===== config.mk =====
export PLATFORM = ihp-sg13g2
export DESIGN_NAME = interval_timer
export DESIGN_NICKNAME = d
export VERILOG_FILES = /design/src/rtl/interval_timer.sv
export SDC_FILE = /design/constraint.sdc
export NUM_CORES = 1
export LEC_CHECK = 0
export ABC_CLOCK_PERIOD_IN_PS = 4000
export BUFFER_PORTS_ARGS = -buffer_cell sg13g2_buf_2
export CORE_MARGIN = 17
export CORE_UTILIZATION = 55
export DETAILED_ROUTE_END_ITERATION = 6
export PLACE_DENSITY = 0.76
export REMOVE_ABC_BUFFERS = 1
export SLEW_MARGIN = 25
export SYNTH_ARGS = -nofsm -noshare
export SYNTH_HDL_FRONTEND = slang
export SYNTH_SLANG_ARGS = --single-unit

===== constraint.sdc =====
create_clock -name clk -period 4 [get_ports clk]
set_input_delay 0 -clock clk [delete_from_list [all_inputs] [get_ports clk]]
set_output_delay 0 -clock clk [all_outputs]
set_load 0.03 [all_outputs]

===== src/rtl/interval_timer.sv =====
// Programmable interval timer: three reloadable second-interval registers and a
// prescaled countdown that pulses once per second and once more on expiry.
module interval_timer #(
  parameter int         CLK_DIV  = 100_000_000,
  parameter logic [3:0] DEF_BASE = 4'd6,
  parameter logic [3:0] DEF_EXT  = 4'd3,
  parameter logic [3:0] DEF_YEL  = 4'd2
) (
  input  logic       clk,
  input  logic       sys_reset_n,
  input  logic       start_timer,
  input  logic [1:0] interval_address,
  input  logic       prg_sync_in,
  input  logic [1:0] time_param_sel,
  input  logic [3:0] time_value,
  output logic       expired,
  output logic [3:0] seconds_left,
  output logic       one_hz_tick,
  output logic       o_dbg_state
);

  localparam int            PW        = (CLK_DIV > 2) ? $clog2(CLK_DIV) : 1;
  localparam logic [PW-1:0] PRESC_MAX = PW'(CLK_DIV - 1);

  typedef enum logic {
    ST_IDLE  = 1'b0,
    ST_COUNT = 1'b1
  } state_t;

  state_t        r_state;
  logic [PW-1:0] r_presc;
  logic [3:0]    r_count;
  logic          r_expired;
  logic          r_tick;
  logic [3:0]    r_base;
  logic [3:0]    r_ext;
  logic [3:0]    r_yel;

  logic [3:0]    w_prog_val;
  logic [1:0]    w_eff_addr;
  logic [3:0]    w_sel_val;
  logic [3:0]    w_load_val;

  // A programmed zero is stored as one so an interval never collapses to nothing.
  assign w_prog_val = (time_value == 4'd0) ? 4'd1 : time_value;
  assign w_eff_addr = (interval_address == 2'b11) ? 2'b00 : interval_address;

  always_comb begin
    w_sel_val = r_base;
    case (w_eff_addr)
      2'b01:   w_sel_val = r_ext;
      2'b10:   w_sel_val = r_yel;
      default: w_sel_val = r_base;
    endcase
  end

  // A write landing on the same edge as the start is seen by that start.
  assign w_load_val = (prg_sync_in && (time_param_sel == w_eff_addr)) ? w_prog_val : w_sel_val;

  always_ff @(posedge clk or negedge sys_reset_n) begin
    if (!sys_reset_n) begin
      r_base <= DEF_BASE;
      r_ext  <= DEF_EXT;
      r_yel  <= DEF_YEL;
    end else if (prg_sync_in) begin
      case (time_param_sel)
        2'b00:   r_base <= w_prog_val;
        2'b01:   r_ext  <= w_prog_val;
        2'b10:   r_yel  <= w_prog_val;
        default: ;
      endcase
    end
  end

  // start_timer overrides everything, including a tick that would expire the count.
  always_ff @(posedge clk or negedge sys_reset_n) begin
    if (!sys_reset_n) begin
      r_state   <= ST_IDLE;
      r_presc   <= '0;
      r_count   <= 4'd0;
      r_expired <= 1'b0;
      r_tick    <= 1'b0;
    end else if (start_timer) begin
      r_state   <= ST_COUNT;
      r_presc   <= '0;
      r_count   <= w_load_val;
      r_expired <= 1'b0;
      r_tick    <= 1'b0;
    end else begin
      case (r_state)
        ST_COUNT: begin
          r_expired <= 1'b0;
          r_tick    <= 1'b0;
          if (r_presc == PRESC_MAX) begin
            r_presc <= '0;
            r_tick  <= 1'b1;
            r_count <= r_count - 4'd1;
            if (r_count == 4'd1) begin
              r_state   <= ST_IDLE;
              r_expired <= 1'b1;
            end
          end else begin
            r_presc <= r_presc + PW'(1);
          end
        end
        default: begin
          r_state   <= ST_IDLE;
          r_presc   <= '0;
          r_count   <= 4'd0;
          r_expired <= 1'b0;
          r_tick    <= 1'b0;
        end
      endcase
    end
  end

  assign expired      = r_expired;
  assign one_hz_tick  = r_tick;
  assign seconds_left = r_count;
  assign o_dbg_state  = (r_state == ST_COUNT);

endmodule


===== ihp-sg13g2_excerpts/config.mk =====
# From ihp-sg13g2/config.mk (excerpt)
# The design's config.mk overrides what is set with ?=.
export DONT_USE_CELLS += \
sg13g2_lgcp_1 \
sg13g2_sighold \
sg13g2_slgcp_1 \
sg13g2_dfrbp_2
export CORE_MARGIN ?= 17.5
export PLACE_DENSITY ?= 0.65
export MIN_ROUTING_LAYER    ?= Metal2
export MAX_ROUTING_LAYER    ?= Metal5

===== ihp-sg13g2_excerpts/tech.lef =====
# From ihp-sg13g2/lef/sg13g2_tech.lef (excerpt)
LAYER Metal1
  TYPE ROUTING ;
  DIRECTION HORIZONTAL ;
  PITCH 0.42 ;
  WIDTH 0.16 ;
END Metal1
LAYER Metal2
  TYPE ROUTING ;
  DIRECTION VERTICAL ;
  PITCH 0.48 ;
  WIDTH 0.20 ;
END Metal2
LAYER Metal3
  TYPE ROUTING ;
  DIRECTION HORIZONTAL ;
  PITCH 0.42 ;
  WIDTH 0.20 ;
END Metal3
LAYER Metal4
  TYPE ROUTING ;
  DIRECTION VERTICAL ;
  PITCH 0.48 ;
  WIDTH 0.20 ;
END Metal4
LAYER Metal5
  TYPE ROUTING ;
  DIRECTION HORIZONTAL ;
  PITCH 0.42 ;
  WIDTH 0.20 ;
END Metal5
# From ihp-sg13g2/lef/sg13g2_stdcell.lef (excerpt)
SITE CoreSite
  CLASS CORE ;
  SIZE 0.48 BY 3.78 ;
END CoreSite

===== ihp-sg13g2_excerpts/setRC.tcl =====
# From ihp-sg13g2/setRC.tcl (excerpt)
# kohm/um and pF/um, for estimates until the routed wires are extracted.
set_layer_rc -layer Metal2 -resistance 2.53519E-03 -capacitance 1.69121E-04
set_layer_rc -layer Metal3 -resistance 1.54329E-03 -capacitance 1.82832E-04
set_layer_rc -layer Metal4 -resistance 6.31424E-04 -capacitance 1.66454E-04
set_layer_rc -layer Metal5 -resistance 6.84051E-04 -capacitance 8.57431E-05
set_wire_rc -signal -resistance 2.07259E-03 -capacitance 1.73072E-04
set_wire_rc -clock -resistance 2.48603E-03 -capacitance 1.44812E-04

===== ihp-sg13g2_excerpts/cells.lib =====
/* Excerpt of the cell library that the flow read, with its values unchanged. It holds, for a
   selection of cell families, the type with the most total area after synthesis of run 1. Some
   cells of the worst setup path after synthesis of run 1 are included. Delay tables are given for
   some arcs of that path, cut to the rows and columns near its slews and loads. Where several
   tables fit an arc's edges, the slowest sets its delay; tables that set no delay on this path are
   left out. The other tables are samples, cut to their first index points. Other cells, attributes
   and tables are omitted. */
/* ihp-sg13g2/lib/sg13g2_stdcell_typ_1p20V_25C.lib */
library (sg13g2_stdcell_typ_1p20V_25C) {
  delay_model : table_lookup;
  capacitive_load_unit (1,pf);
  leakage_power_unit : "1pW";
  time_unit : "1ns";
  voltage_unit : "1V";
  nom_temperature : 25;
  nom_voltage : 1.2;
  operating_conditions (sg13g2_stdcell_typ_1p20V_25C) {
    process : 1;
    temperature : 25;
    voltage : 1.2;
  }
  lu_table_template (TIMING_DELAY_7x7ds1) {
    variable_1 : input_net_transition;
    variable_2 : total_output_net_capacitance;
  }
  power_lut_template (passive_POWER_7x1ds1) {
    variable_1 : input_transition_time;
  }
  cell (sg13g2_and4_1) {
    area : 14.5152;
    pin (X) {
      direction : "output";
      function : "(A*B*C*D)";
      timing () {
        related_pin : "D";
        timing_sense : positive_unate;
        timing_type : combinational;
        cell_rise (TIMING_DELAY_7x7ds1) {
          index_1 ("0.0186, 0.0966, 0.174, 0.3294");
          index_2 ("0.001, 0.0234");
          values ( \
            "0.139669, 0.222515", \
            "0.167619, 0.250848", \
            "0.188147, 0.272422", \
            "0.219707, 0.306693" \
          );
        }
      }
    }
    pin (A) {
      direction : "input";
      capacitance : 0.00236977;
      rise_capacitance : 0.0023564;
      fall_capacitance : 0.00238314;
    }
    pin (B) {
      direction : "input";
      capacitance : 0.00249579;
      rise_capacitance : 0.00253026;
      fall_capacitance : 0.00246131;
    }
    pin (C) {
      direction : "input";
      capacitance : 0.00249119;
      rise_capacitance : 0.00253497;
      fall_capacitance : 0.00244741;
    }
    pin (D) {
      direction : "input";
      capacitance : 0.00249915;
      rise_capacitance : 0.00255237;
      fall_capacitance : 0.00244592;
    }
  }
  cell (sg13g2_dfrbpq_1) {
    area : 48.9888;
    cell_leakage_power : 510.516;
    pin (Q) {
      direction : "output";
      function : "IQ";
      timing () {
        related_pin : "CLK";
        timing_sense : non_unate;
        timing_type : rising_edge;
        cell_rise (TIMING_DELAY_7x7ds1) {
          index_1 ("0.0186, 0.0966");
          index_2 ("0.001, 0.0234");
          values ( \
            "0.156312, 0.221556", \
            "0.193883, 0.259702" \
          );
        }
      }
    }
    pin (CLK) {
      direction : "input";
      capacitance : 0.00276968;
      rise_capacitance : 0.00296935;
      fall_capacitance : 0.00253673;
      internal_power () {
        rise_power (passive_POWER_7x1ds1) {
          index_1 ("0.0186, 0.0966, 0.174");
          values ( \
            "0.0110468, 0.0106605, 0.0106869" \
          );
        }
      }
    }
    pin (D) {
      direction : "input";
      capacitance : 0.00141962;
      rise_capacitance : 0.00140953;
      fall_capacitance : 0.00142972;
    }
    pin (RESET_B) {
      direction : "input";
      capacitance : 0.00508666;
      rise_capacitance : 0.00509659;
      fall_capacitance : 0.00507838;
    }
    ff (IQ,IQN) {
      clear : "RESET_B'";
      clocked_on : "CLK";
      next_state : "D";
    }
  }
  cell (sg13g2_mux2_1) {
    area : 18.144;
    cell_leakage_power : 246.339;
    pin (X) {
      direction : "output";
      function : "(!S*A0)+(S*A1)";
    }
    pin (A0) {
      direction : "input";
      capacitance : 0.00278055;
      rise_capacitance : 0.00282301;
      fall_capacitance : 0.00273808;
    }
    pin (A1) {
      direction : "input";
      capacitance : 0.00288461;
      rise_capacitance : 0.0029269;
      fall_capacitance : 0.00284232;
    }
    pin (S) {
      direction : "input";
      capacitance : 0.00505031;
      rise_capacitance : 0.00509659;
      fall_capacitance : 0.00500403;
    }
  }
  cell (sg13g2_nand4_1) {
    area : 10.8864;
    pin (Y) {
      direction : "output";
      function : "!(A*B*C*D)";
      timing () {
        related_pin : "C";
        timing_sense : negative_unate;
        timing_type : combinational;
        cell_fall (TIMING_DELAY_7x7ds1) {
          index_1 ("0.0186, 0.0966");
          index_2 ("0.001, 0.0234, 0.039");
          values ( \
            "0.0791897, 0.257114, 0.379621", \
            "0.10484, 0.287102, 0.410026" \
          );
        }
      }
    }
    pin (A) {
      direction : "input";
      capacitance : 0.00287103;
      rise_capacitance : 0.00290247;
      fall_capacitance : 0.00283958;
    }
    pin (B) {
      direction : "input";
      capacitance : 0.00301034;
      rise_capacitance : 0.00310698;
      fall_capacitance : 0.00291369;
    }
    pin (C) {
      direction : "input";
      capacitance : 0.00302907;
      rise_capacitance : 0.00313842;
      fall_capacitance : 0.00291972;
    }
    pin (D) {
      direction : "input";
      capacitance : 0.00299934;
      rise_capacitance : 0.00312127;
      fall_capacitance : 0.00287742;
    }
  }
  cell (sg13g2_nor2_1) {
    area : 7.2576;
    cell_leakage_power : 82.9235;
    pin (Y) {
      direction : "output";
      function : "!(A+B)";
      timing () {
        related_pin : "B";
        timing_sense : negative_unate;
        timing_type : combinational;
        cell_fall (TIMING_DELAY_7x7ds1) {
          index_1 ("0.0186, 0.0966");
          index_2 ("0.001, 0.0234");
          values ( \
            "0.0219387, 0.0737406", \
            "0.0431965, 0.119781" \
          );
        }
      }
    }
    pin (A) {
      direction : "input";
      capacitance : 0.00304068;
      rise_capacitance : 0.00301218;
      fall_capacitance : 0.00306918;
    }
    pin (B) {
      direction : "input";
      capacitance : 0.00291906;
      rise_capacitance : 0.00299277;
      fall_capacitance : 0.00284534;
    }
  }
  cell (sg13g2_nor4_2) {
    area : 21.7728;
    pin (Y) {
      direction : "output";
      function : "!(A+B+C+D)";
      timing () {
        related_pin : "A";
        timing_sense : negative_unate;
        timing_type : combinational;
        cell_rise (TIMING_DELAY_7x7ds1) {
          index_1 ("0.0966, 0.174, 0.3294, 0.6408");
          index_2 ("0.001, 0.0468");
          values ( \
            "0.13666, 0.41212", \
            "0.153314, 0.431654", \
            "0.175937, 0.465974", \
            "0.202236, 0.523651" \
          );
        }
      }
    }
    pin (A) {
      direction : "input";
      capacitance : 0.00575888;
      rise_capacitance : 0.00569235;
      fall_capacitance : 0.0058254;
    }
    pin (B) {
      direction : "input";
      capacitance : 0.00571716;
      rise_capacitance : 0.00569981;
      fall_capacitance : 0.0057345;
    }
    pin (C) {
      direction : "input";
      capacitance : 0.00567206;
      rise_capacitance : 0.00570015;
      fall_capacitance : 0.00564397;
    }
    pin (D) {
      direction : "input";
      capacitance : 0.00553397;
      rise_capacitance : 0.00571868;
      fall_capacitance : 0.00534926;
    }
  }
  cell (sg13g2_xnor2_1) {
    area : 14.5152;
    pin (Y) {
      direction : "output";
      function : "!(A^B)";
      timing () {
        related_pin : "B";
        timing_sense : positive_unate;
        timing_type : combinational;
        when : "A";
        cell_rise (TIMING_DELAY_7x7ds1) {
          index_1 ("0.0186, 0.0966");
          index_2 ("0.001, 0.0234, 0.039");
          values ( \
            "0.0680719, 0.134896, 0.177704", \
            "0.100331, 0.168662, 0.211868" \
          );
        }
      }
    }
    pin (A) {
      direction : "input";
      capacitance : 0.00562179;
      rise_capacitance : 0.00565498;
      fall_capacitance : 0.0055886;
    }
    pin (B) {
      direction : "input";
      capacitance : 0.00508831;
      rise_capacitance : 0.00510961;
      fall_capacitance : 0.00506701;
    }
  }
  cell (sg13g2_xor2_1) {
    area : 14.5152;
    cell_leakage_power : 184.817;
    pin (X) {
      direction : "output";
      function : "(A^B)";
    }
    pin (A) {
      direction : "input";
      capacitance : 0.00574527;
      rise_capacitance : 0.00581365;
      fall_capacitance : 0.00567688;
    }
    pin (B) {
      direction : "input";
      capacitance : 0.00513561;
      rise_capacitance : 0.00521677;
      fall_capacitance : 0.00505445;
    }
  }
}

Use of the excerpt's cells after synthesis of run 1 --
Instances and area:
- dfrbpq_1 | count 46, area of all instances 2253.5 um^2
- nor2_1 | count 40, area of all instances 290.3 um^2
- xor2_1 | count 19, area of all instances 275.8 um^2
- mux2_1 | count 12, area of all instances 217.7 um^2
- xnor2_1 | count 10, area of all instances 145.2 um^2
- and4_1 | count 7, area of all instances 101.6 um^2
- nand4_1 | count 6, area of all instances 65.3 um^2
- nor4_2 | count 1, area of all instances 21.8 um^2
- types not in the excerpt (21) | count 92, area of all instances 838.1 um^2
- total | count 233, area of all instances 4209.3 um^2

Slew, load and delay along the worst setup path after synthesis of run 1 --
No wires, ideal clock.
Launch: path kind register -> register, launch clock arrival 0.0000 ns
Arcs:
- dfrbpq_1 | timing arc CLK -> Q, transitions rise -> rise, slew at the input 0.0000 ns, load capacitance 0.0204 pF, cell delay 0.2037 ns, output arrival 0.2037 ns
- nand4_1 | timing arc C -> Y, transitions rise -> fall, slew at the input 0.0916 ns, load capacitance 0.0177 pF, cell delay 0.2388 ns, output arrival 0.4425 ns
- nor4_2 | timing arc A -> Y, transitions fall -> rise, slew at the input 0.2267 ns, load capacitance 0.0202 pF, cell delay 0.2795 ns, output arrival 0.7220 ns
- nor2b_2 | timing arc B_N -> Y, transitions rise -> rise, slew at the input 0.2350 ns, load capacitance 0.0232 pF, cell delay 0.2226 ns, output arrival 0.9446 ns
- and4_1 | timing arc D -> X, transitions rise -> rise, slew at the input 0.1222 ns, load capacitance 0.0051 pF, cell delay 0.1897 ns, output arrival 1.1344 ns
- xnor2_1 | timing arc B -> Y, transitions rise -> rise, slew at the input 0.0474 ns, load capacitance 0.0030 pF, cell delay 0.0860 ns, output arrival 1.2204 ns
- nor2_1 | timing arc B -> Y, transitions rise -> fall, slew at the input 0.0597 ns, load capacitance 0.0014 pF, cell delay 0.0344 ns, output arrival 1.2547 ns
At the end point: arrival time 1.2547 ns, data required time 3.8816 ns, path slack 2.6269 ns

==> impl_metrics.tcl, run 1 <==
set metrics [dict create \
    die_area_mm2 0.0148 \
    grt_max_degree 9 \
    netlist_area_mm2 0.00421 \
    fmax_ghz 0.626 \
    synth_comb_area_leader "simple AND/OR/NAND/NOR gates" \
    synth-xor-area-share_pct 10.0 \
    slowest_delay_ns 0.35 \
    post_dp_cell_area_mm2 0.00440 \
    wl_metal2_mm 3.40 \
    clk_latency_ns 0.23 \
    cts_max_level 3 \
    crit_path_end_kind "register" \
    peakVddDrop_v 0.00142 \
    first_pass_iters 4 \
    clkSlewWorstSetupHoldPaths_ns 0.05 \
    vias 1631 \
    crit_type "reg -> reg" \
    synth_compound_area_share_pct 5.04 \
    ant_nets 0 \
    ys_ff_latch 46 \
    synth_ff_type "dfrbpq_1" \
    nNetsFinal 283 \
    p_int_uw 781 \
    routed-wl-metal4_um 40 \
    reg2reg_slack_ns 2.40 \
    combPwrFrac_pct 9.0 \
    power.share.clock_pct 19.3 \
    num_antenna_cells 0 \
    die_height_um 121 \
    seq_area_frac_synth_pct 53.5 \
    vias_per_cell 6.02 \
    fp-row-count 22 \
    switching_share_pct 16.5 \
    r2r-start "r_presc[0]" \
    numClockSinks 46 \
    cts_tree "built" \
    final_common_cell "dfrbpq_1" \
    r2r_end "r_presc[24]" \
    synthDistinctLibCells 29 \
    die_w_um 121 \
    worstMarginPinSlew_ns 0.411 \
    overflow 0 \
    drive_gt1_share_pct 11.4 \
    stdcell_count 271 \
    whs_ns 0.0148 \
    drv_slew 0 \
    reg2reg_depth 6 \
    port_buffers 18 \
    wl_per_cell_um 22.3 \
    cts-buffers-inserted 9 \
    stdcell_area_mm2 0.00461 \
    dpl_worst_slack_ns 2.41 \
    setup_violations 0 \
    taps 0 \
    synthCells 233 \
    layout_common_cells "46 x dfrbpq_1, 40 x nor2_1, 19 x xor2_1, 18 x buf_2, 17 x nand2_1" \
    drv_fanout 0 \
    place.gp.congestion 0.491 \
    fin_crit_ns 1.60 \
    crit_slowest_cell "nor4_2" \
    hpwlAfterDp_mm 4.45 \
    cts_root_buf "buf_4" \
    worstPathRequired_ns 4.12 \
    routed_wirelength_mm 6.04 \
    grt_util_all_layers_pct 6.11 \
    outcome "complete, no violations" \
    clockBufferDepth 2 \
    synthMuxAreaShare_pct 5.17 \
    drc 0 \
    finalCritPeriodShare_pct 40.0 \
    final_hold_viol_count 0 \
    grt_pass1_wl_mm 9.94 \
    netSwitchingPower_uw 155 \
    yosysWarningCount 1 \
    drt_iter0_markers 54 \
    highest_layer "Metal4" \
    slew_headroom_pct 83.6 \
    start_kind "register" \
    metal3_length_mm 2.60 \
    setup.worst_path.start "r_presc[0]" \
    coreArea_mm2 0.00722 \
    place_inst 256 \
    antenna_found_initial 0 \
    n_fill_cell 364 \
    io_pins 19 \
    cp.arrival_ns 1.71 \
    grt_setup_unrepaired "no" \
    hp-class "in -> async" \
    max_cap_viol_count 0 \
    path_cells "nand4_1, nor4_2, nor2b_2, and4_1, xnor2_1, nor2_1" \
    synthSimpleGateAreaFrac_pct 24.5 \
    grt_pass1_vias 1689 \
    seqPwrFrac_pct 71.7 \
    power_density_mw_per_mm2 203 \
    start_util_pct 58.3 \
    cts_resized 0 \
    fin_worst_skew_ns 0.00482 \
    syn_avg_cell_area_um2 18.1 \
    p_leak_uw 0.186 \
    cp_max_fo 7 \
    fin_setup_tns_ns 0 \
    worst_slack_ns 2.40 \
    area_delta_synth_final_pct 9.48 \
]
-- state kept, by name (all words and copies together) (netlist names) --
signal and count:
r_presc 27, r_base 4, r_ext 4, r_yel 4, seconds_left 4, expired 1
o_dbg_state 1, one_hz_tick 1
-- cell usage after synthesis (2+ instances only) --
cell | instances | area, µm²
dfrbpq_1 | 46 | 2250
nor2_1 | 40 | 290
xor2_1 | 19 | 276
nand2_1 | 17 | 123
mux2_1 | 12 | 218
xnor2_1 | 10 | 145
o21ai_1 | 9 | 81.6
a21oi_1 | 8 | 72.6
and4_1 | 7 | 102
nand3_1 | 7 | 63.5
nor2b_1 | 7 | 63.5
buf_1 | 6 | 43.5
nand2b_1 | 6 | 54.4
nand4_1 | 6 | 65.3
nor3_1 | 6 | 54.4
a22oi_1 | 4 | 43.4
and2_1 | 4 | 36.3
inv_1 | 3 | 16.3
nand3b_1 | 3 | 38.1
or2_1 | 3 | 27.2
nor4_1 | 2 | 21.8
-- critical path, delay by kind of cell, from the launching register on --
kind | cells | cell delay, ns
DFF | 1 | 0.25
xor gates and xnor gates | 1 | 0.09
and+or+nand+nor | 5 | 1.16
-- cells by family (layout without fill, tap and decap cells) --
logic type / count (synthesis) / in the layout
compound gates: 22 / 22
xor+xnor: 29 / 29
flops: 46 / 46
simple gates: 114 / 114
buf+inv: 10 / 48
mux: 12 / 12
-- routing by layer --
metal | track usage [%] | up-vias
Metal5 | 0 | -
Metal4 | 0 | 0
Metal3 | 9.40 | 10
Metal2 | 15.8 | 716
Metal1 | - | 905
-- cell type report --
type,instances,area (µm²),share of cell area (%)
flip-flops and latches,46,2250,48.9
multi-input cells,177,1880,40.8
repair buffers,34,316,6.85
clock buffers,9,131,2.83
inverters,3,16.3,0.354
clock inverters,2,10.9,0.236
-- power by group through the flow --
stage / registers, µW / clock network [µW] / logic, µW
2_1_floorplan: 681 / 0 / 46.7
3_3_place_gp: 678 / 0 / 80.9
3_5_place_dp: 678 / 0 / 82.4
4_1_cts: 671 / 185 / 84.9
5_1_grt: 673 / 197 / 93.6
6_report: 671 / 180 / 84.6
-- through the flow --
stage                     utilization, %  total power (µW)
after floorplan                        -               728
after global placement              60.9               758
after detailed placement            60.9               761
after CTS                           63.8               941
after global routing                63.8               964
final                               63.8               936
-- worst max path at each step --
stage	endpoint	cells past startpoint
after global routing	r_presc[14]	6
after global placement	r_presc[24]	6
final	r_presc[24]	6
after detailed placement	r_presc[24]	6
after CTS	r_presc[24]	6
after floorplan	r_presc[24]	6
-- repair_timing --
item | 4_1_cts | 5_1_grt
endpoints found under the hold margin | 11 | 0
endpoints found under the setup margin | 0 | 0
setup buffers | 0 | 0
hold buffers | 4 | 0
Note: power is estimated with default switching activity, not from simulation.
==> run 2: changes to the inputs <==
- ABC_CLOCK_PERIOD_IN_PS: 4000 -> 1400
- CORE_UTILIZATION: 55 -> 53
- PLACE_DENSITY: 0.76 -> 0.77
- clock period: 4 -> 1.4 ns (I/O delays scaled with it)
==> run 2 against run 1 <==
Compared with the run above: via count grew 5.0%; register-to-register slack lost 2.3 ns; global-route usage about the same; sequential power increased to 2.9 times the previous value; combinational power increased to 2.9 times the previous value; critical path type unchanged; clock skew hardly changed; setup slack worse by 2.3 ns; non-clock buffer count rose by 11; total power rose to 2.9 times the previous value.
==> impl_metrics.tcl, run 2 (synthesis gave the netlist of run 1 again) <==
set metrics [dict create \
    slowest_delay_ns 0.22 \
    antenna_found_initial 0 \
    regMostFlops "r_presc" \
    crit_slowest_cell "dfrbpq_1" \
    port_buffers 18 \
    coreArea_mm2 0.00772 \
    grt_max_degree 9 \
    cp_max_fo 7 \
    clkSlewWorstSetupHoldPaths_ns 0.05 \
    wl_per_cell_um 22.3 \
    routed_wirelength_mm 6.29 \
    taps 0 \
    reg2reg_depth 6 \
    ant_nets 0 \
    crit_path_end_kind "register" \
    grt_pass1_vias 1727 \
    cp.arrival_ns 1.41 \
    whs_ns 0.0392 \
    final_hold_viol_count 0 \
    place.gp.congestion 0.499 \
    slew_headroom_pct 83.6 \
    drv_slew 0 \
    nNetsFinal 294 \
    n_fill_cell 397 \
    hpwlAfterDp_mm 4.66 \
    busiest_layer "Metal2" \
    layout_common_cells "45 x dfrbpq_1, 40 x nor2_1, 22 x buf_2, 19 x xor2_1, 18 x buf_1" \
    numClockSinks 46 \
    worstMarginPinSlew_ns 0.410 \
    gr-usage-metal2_pct 16.6 \
    cts_tree "built" \
    drc 0 \
    die_height_um 123 \
    overflow 0 \
    start_kind "register" \
    first_pass_iters 4 \
    hp-class "in -> reg" \
    power.share.clock_pct 19.6 \
    use_metal3_pct 8.76 \
    netSwitchingPower_uw 453 \
    die_area_mm2 0.0152 \
    power_density_mw_per_mm2 571 \
    setup_violations 0 \
    grt_setup_unrepaired "no" \
    area_delta_synth_final_pct 11.8 \
    crit_family "simple AND/OR/NAND/NOR gates" \
    path_buf_inv 0 \
    drv_fanout 0 \
    fp-row-count 23 \
    vias 1713 \
    clk_latency_ns 0.23 \
    cts_max_level 3 \
    vias_per_cell 6.07 \
    die_w_um 123 \
    seqPwrFrac_pct 71.3 \
    largest_reg_flops 27 \
    hold_depth 3 \
    crit_type "reg -> reg" \
    cp.depth 6 \
    path_cells "nand4_1, nor4_2, nor2b_2, and4_1, xnor2_1, nor2_1" \
    fin_worst_skew_ns 0.00451 \
    grt_pass1_wl_mm 10.4 \
    metal4_usage_pct 0 \
    worstPathRequired_ns 1.52 \
    fin_setup_tns_ns 0 \
    grt_util_all_layers_pct 6.07 \
    clockBufferDepth 2 \
    num_antenna_cells 0 \
    fin_crit_ns 1.29 \
    p_leak_uw 0.212 \
    drt_iter0_markers 118 \
    combPwrFrac_pct 9.2 \
    finalCritPeriodShare_pct 92.5 \
    fmax_ghz 0.772 \
    final_common_cell "dfrbpq_1" \
    max_cap_viol_count 0 \
    cts_root_buf "buf_4" \
    peakVddDrop_v 0.00357 \
    drive_gt1_share_pct 12.8 \
    p_int_uw 2240 \
    start_util_pct 54.5 \
    cts-buffers-inserted 9 \
    io_pins 19 \
    switching_share_pct 16.8 \
    outcome "complete, no violations" \
]
## run 2: layout make-up
type | count | area [µm²] | share of cell area (%)
clock buffers | 9 | 131 | 2.78
inverters | 3 | 16.3 | 0.347
clock inverters | 2 | 10.9 | 0.231
multi-input cells | 177 | 1880 | 40.0
repair buffers | 45 | 412 | 8.75
flip-flops and latches | 46 | 2260 | 47.9
## run 2: through the flow
stage / std cells / total power (µW) / instance area, µm² / setup slack [ns] / util [%]
6_report: 282 / 2690 / 4710 / 0.105 / 61.0
5_1_grt: 282 / 2790 / 4710 / 0.00590 / 61.0
3_3_place_gp: 262 / 2170 / 4450 / 0.115 / 57.6
4_1_cts: 278 / 2710 / 4670 / 0.0261 / 60.5
2_1_floorplan: 226 / 2080 / 4150 / 0.0213 / -
3_5_place_dp: 262 / 2180 / 4450 / 0.0375 / 57.6
## run 2: worst reg2reg max path: cells and delay by family (launching register included)
| kind | cells | stage delay, ns |
|---|---|---|
| AND/OR/NAND/NOR | 5 | 0.88 |
| flip-flops | 1 | 0.22 |
| XOR/XNOR | 1 | 0.10 |
## run 2: power by group through the flow
stage | Clock, µW | Sequential [µW] | Combinational, µW
2_1_floorplan | 0 | 1950 | 133
6_report | 526 | 1920 | 246
5_1_grt | 598 | 1920 | 273
3_5_place_dp | 0 | 1940 | 240
3_3_place_gp | 0 | 1940 | 232
4_1_cts | 547 | 1920 | 249
## run 2: final timing paths
check | startpoint | end | slack, ns
max in group asynchronous | sys_reset_n | r_presc[2] | 0.58
hold reg to reg | r_ext[0] | r_ext[0] | 0.29
hold / removal | time_value[0] | r_ext[0] | 0.04
setup / recovery | r_presc[6] | r_presc[24] | 0.11
setup reg to reg | r_presc[6] | r_presc[24] | 0.11
min in group asynchronous | sys_reset_n | r_presc[19] | 0.36
## run 2: timing repair
| item | 4_1_cts | 5_1_grt |
|---|---|---|
| setup endpoints to repair | 0 | 19 |
| endpoints found under the hold margin | 10 | 0 |
| setup buffers | 0 | 4 |
| gates resized for setup | 0 | 1 |
| hold buffers | 5 | 0 |
## run 2: routing by layer
layer | routed length, µm | part of all wire [%]
Metal2 | 3540 | 56
Metal3 | 2610 | 41
Metal4 | 145 | 2.3
Metal5 | 0 | 0
==> run 3: changes to the inputs <==
- ABC_AREA: default -> 1
==> run 3 against run 2 <==
Compared with the run above: the flow now finishes with violations (setup timing); maximum frequency is 19% lower; total power is 1.4% lower; utilization grew 6.5 points; setup slack got worse by 0.31 ns; final cell count up 19%; critical path depth grew 5; clock power fell by 2%; sequential power hardly changed.
==> impl_metrics.tcl, run 3 <==
set metrics [dict create \
    seq_area_mm2 0.00226 \
    highest_layer "Metal4" \
    hp-class "in -> reg" \
    fin_worst_skew_ns 0.00498 \
    drc 0 \
    synth_ff_type "dfrbpq_1" \
    clk_latency_ns 0.22 \
    final_common_cell "dfrbpq_1" \
    drt_iter0_markers 67 \
    syn_avg_cell_area_um2 15.4 \
    synth_most_common_cell "dfrbpq_1" \
    multiInputGateArea_mm2 0.00161 \
    die_area_mm2 0.0147 \
    die_height_um 121 \
    die_w_um 121 \
    cts-buffers-inserted 9 \
    wl_metal2_mm 3.61 \
    synth-xor-area-share_pct 1.08 \
    synth_compound_area_share_pct 7.89 \
    routed-wl-metal4_um 171 \
    first_pass_iters 5 \
    ys_ff_latch 46 \
    cp_max_fo 4 \
    stdcell_count 336 \
    slew_headroom_pct 81.3 \
    n_fill_cell 355 \
    hpwlAfterDp_mm 4.72 \
    seq_area_frac_synth_pct 56.0 \
    port_buffers 18 \
    outcome "finished with violations" \
    failed_checks "setup timing" \
    coreArea_mm2 0.00719 \
    setup_violations 12 \
    synthMuxAreaShare_pct 0 \
    io_pins 19 \
    netlist.area_leader.share_pct 56.0 \
    nNetsFinal 348 \
    finalCritPeriodShare_pct 114 \
    synth_area_leader_cell "dfrbpq_1" \
    wl_per_cell_um 19.4 \
    num_antenna_cells 0 \
    grt_util_all_layers_pct 6.40 \
    fin_crit_ns 1.60 \
    clkSlewWorstSetupHoldPaths_ns 0.05 \
    drv_slew 0 \
    dpl_worst_slack_ns -0.154 \
    drv_fanout 0 \
    layout_common_cells "44 x dfrbpq_1, 37 x inv_1, 37 x buf_1, 34 x nor2_1" \
    overflow 0 \
    cts_max_level 3 \
    worstPathRequired_ns 1.51 \
    fp-row-count 22 \
    synthSimpleGateAreaFrac_pct 28.7 \
    yosysWarningCount 1 \
    clockBufferDepth 2 \
    taps 0 \
    area_delta_synth_final_pct 20.5 \
    synth_area_leaders "dfrbpq_1 56%, nor2_1 7.4%, inv_1 5.5%, nand2_1 5.2%, nor3_1 5.2%" \
    vias_per_cell 5.54 \
    final_hold_viol_count 0 \
    grt_max_degree 9 \
    cts_root_buf "buf_4" \
    regMostFlops "r_presc" \
    final_util_pct 67.4 \
    routed_wirelength_mm 6.51 \
    power_density_mw_per_mm2 547 \
    ys_top_cells_by_count "46 x dfrbpq_1, 41 x inv_1, 41 x nor2_1" \
    ant_nets 0 \
    synthDistinctLibCells 24 \
    cts_tree "built" \
    start_util_pct 56.0 \
    worstMarginPinSlew_ns 0.468 \
    grt_setup_unrepaired "yes" \
    p_total_uw 2650 \
    grt_pass1_wl_mm 10.5 \
    peakVddDrop_v 0.00444 \
    netlist_area_mm2 0.00402 \
    place.gp.congestion 0.464 \
    largest_reg_flops 27 \
    crit_path_end_kind "register" \
    crit_type "reg -> reg" \
    vias 1860 \
    synthCells 261 \
    fmax_ghz 0.624 \
    drive_gt1_share_pct 22.6 \
    cp.arrival_ns 1.71 \
    max_cap_viol_count 0 \
    grt_pass1_vias 1854 \
    antenna_found_initial 0 \
    numClockSinks 46 \
    synth_comb_area_leader "simple AND/OR/NAND/NOR gates" \
    place_inst 310 \
    start_kind "register" \
    p_leak_uw 0.173 \
    worst_slack_ns -0.201 \
    metal3_length_mm 2.73 \
]
run 3: cell types whose count changed after synthesis, moves of 5 or more:
cell | previous run | this run
xnor2_1 | 10 | 2
mux2_1 | 12 | 0
nand3_1 | 7 | 12
nor3_2 | 1 | 6
a21oi_1 | 8 | 16
nand2_1 | 17 | 29
xor2_1 | 19 | 1
and4_1 | 7 | 0
inv_1 | 3 | 41
nor3_1 | 6 | 23
run 3: final timing paths:
check                             from          end  slack [ns]  cells after the start
max in group asynchronous  sys_reset_n  r_presc[14]        0.58                      4
min in group asynchronous  sys_reset_n    r_base[2]        0.37                      2
hold reg to reg            r_presc[24]  r_presc[24]        0.30                      2
hold / removal             start_timer  o_dbg_state        0.01                      3
setup / recovery            r_presc[1]  r_presc[25]       -0.20                     11
setup reg to reg            r_presc[1]  r_presc[25]       -0.20                     11
run 3: repair_timing:
action / in CTS / in global routing
setup buffers: 4 / 10
hold buffers: 3 / 1
pin swaps: 6 / 12
hold endpoints to repair: 4 / 4
endpoints found under the setup margin: 10 / 18
resized for setup: 7 / 30
run 3: per-stage QoR:
step / hold WS [ns] / area [µm²] / TNS [ns]
final: 0.0130 / 4850 / -1.72
after global placement: 0.153 / 4410 / -0.645
after global routing: 0.0191 / 4850 / -3.76
after CTS: 0.00115 / 4640 / -1.01
after detailed placement: 0.171 / 4410 / -0.994
after floorplan: 0.0721 / 4000 / -1.33
run 3: layer usage:
metal,track usage (%),vias up
Metal1,-,1031
Metal2,16.2,802
Metal3,10.1,27
Metal4,0,0
Metal5,0,-
run 3: kinds of logic after synthesis:
kind of cell / count (synthesis)
AOI/OAI and AO/OA: 34
buffers and inverters: 45
DFF: 46
xor gates and xnor gates: 3
and+or+nand+nor: 133
run 3: area by class of cell:
cell class,count,share of cell area (%)
clock buffers,9,2.70
clock inverters,2,0.225
inverters,42,5.05
multi-input cells,170,33.3
flip-flops and latches,46,46.6
repair buffers,67,12.2
run 3: critical path, stage by stage (launching register included):
cell,delay (ns)
dfrbpq_2,0.19
nand2_2,0.06
nor3_2,0.08
nand4_1,0.16
nor3_2,0.12
nand4_1,0.17
nor3_2,0.12
nand3_1,0.18
nor3_2,0.17
buf_1,0.11
o21ai_1,0.06
nor2b_1,0.05
run 3: report_power, final:
| group | switching [µW] | internal (µW) |
|---|---|---|
| logic | 143 | 93.6 |
| clock network | 276 | 241 |
| registers | 35.7 | 1860 |
| total | 455 | 2200 |
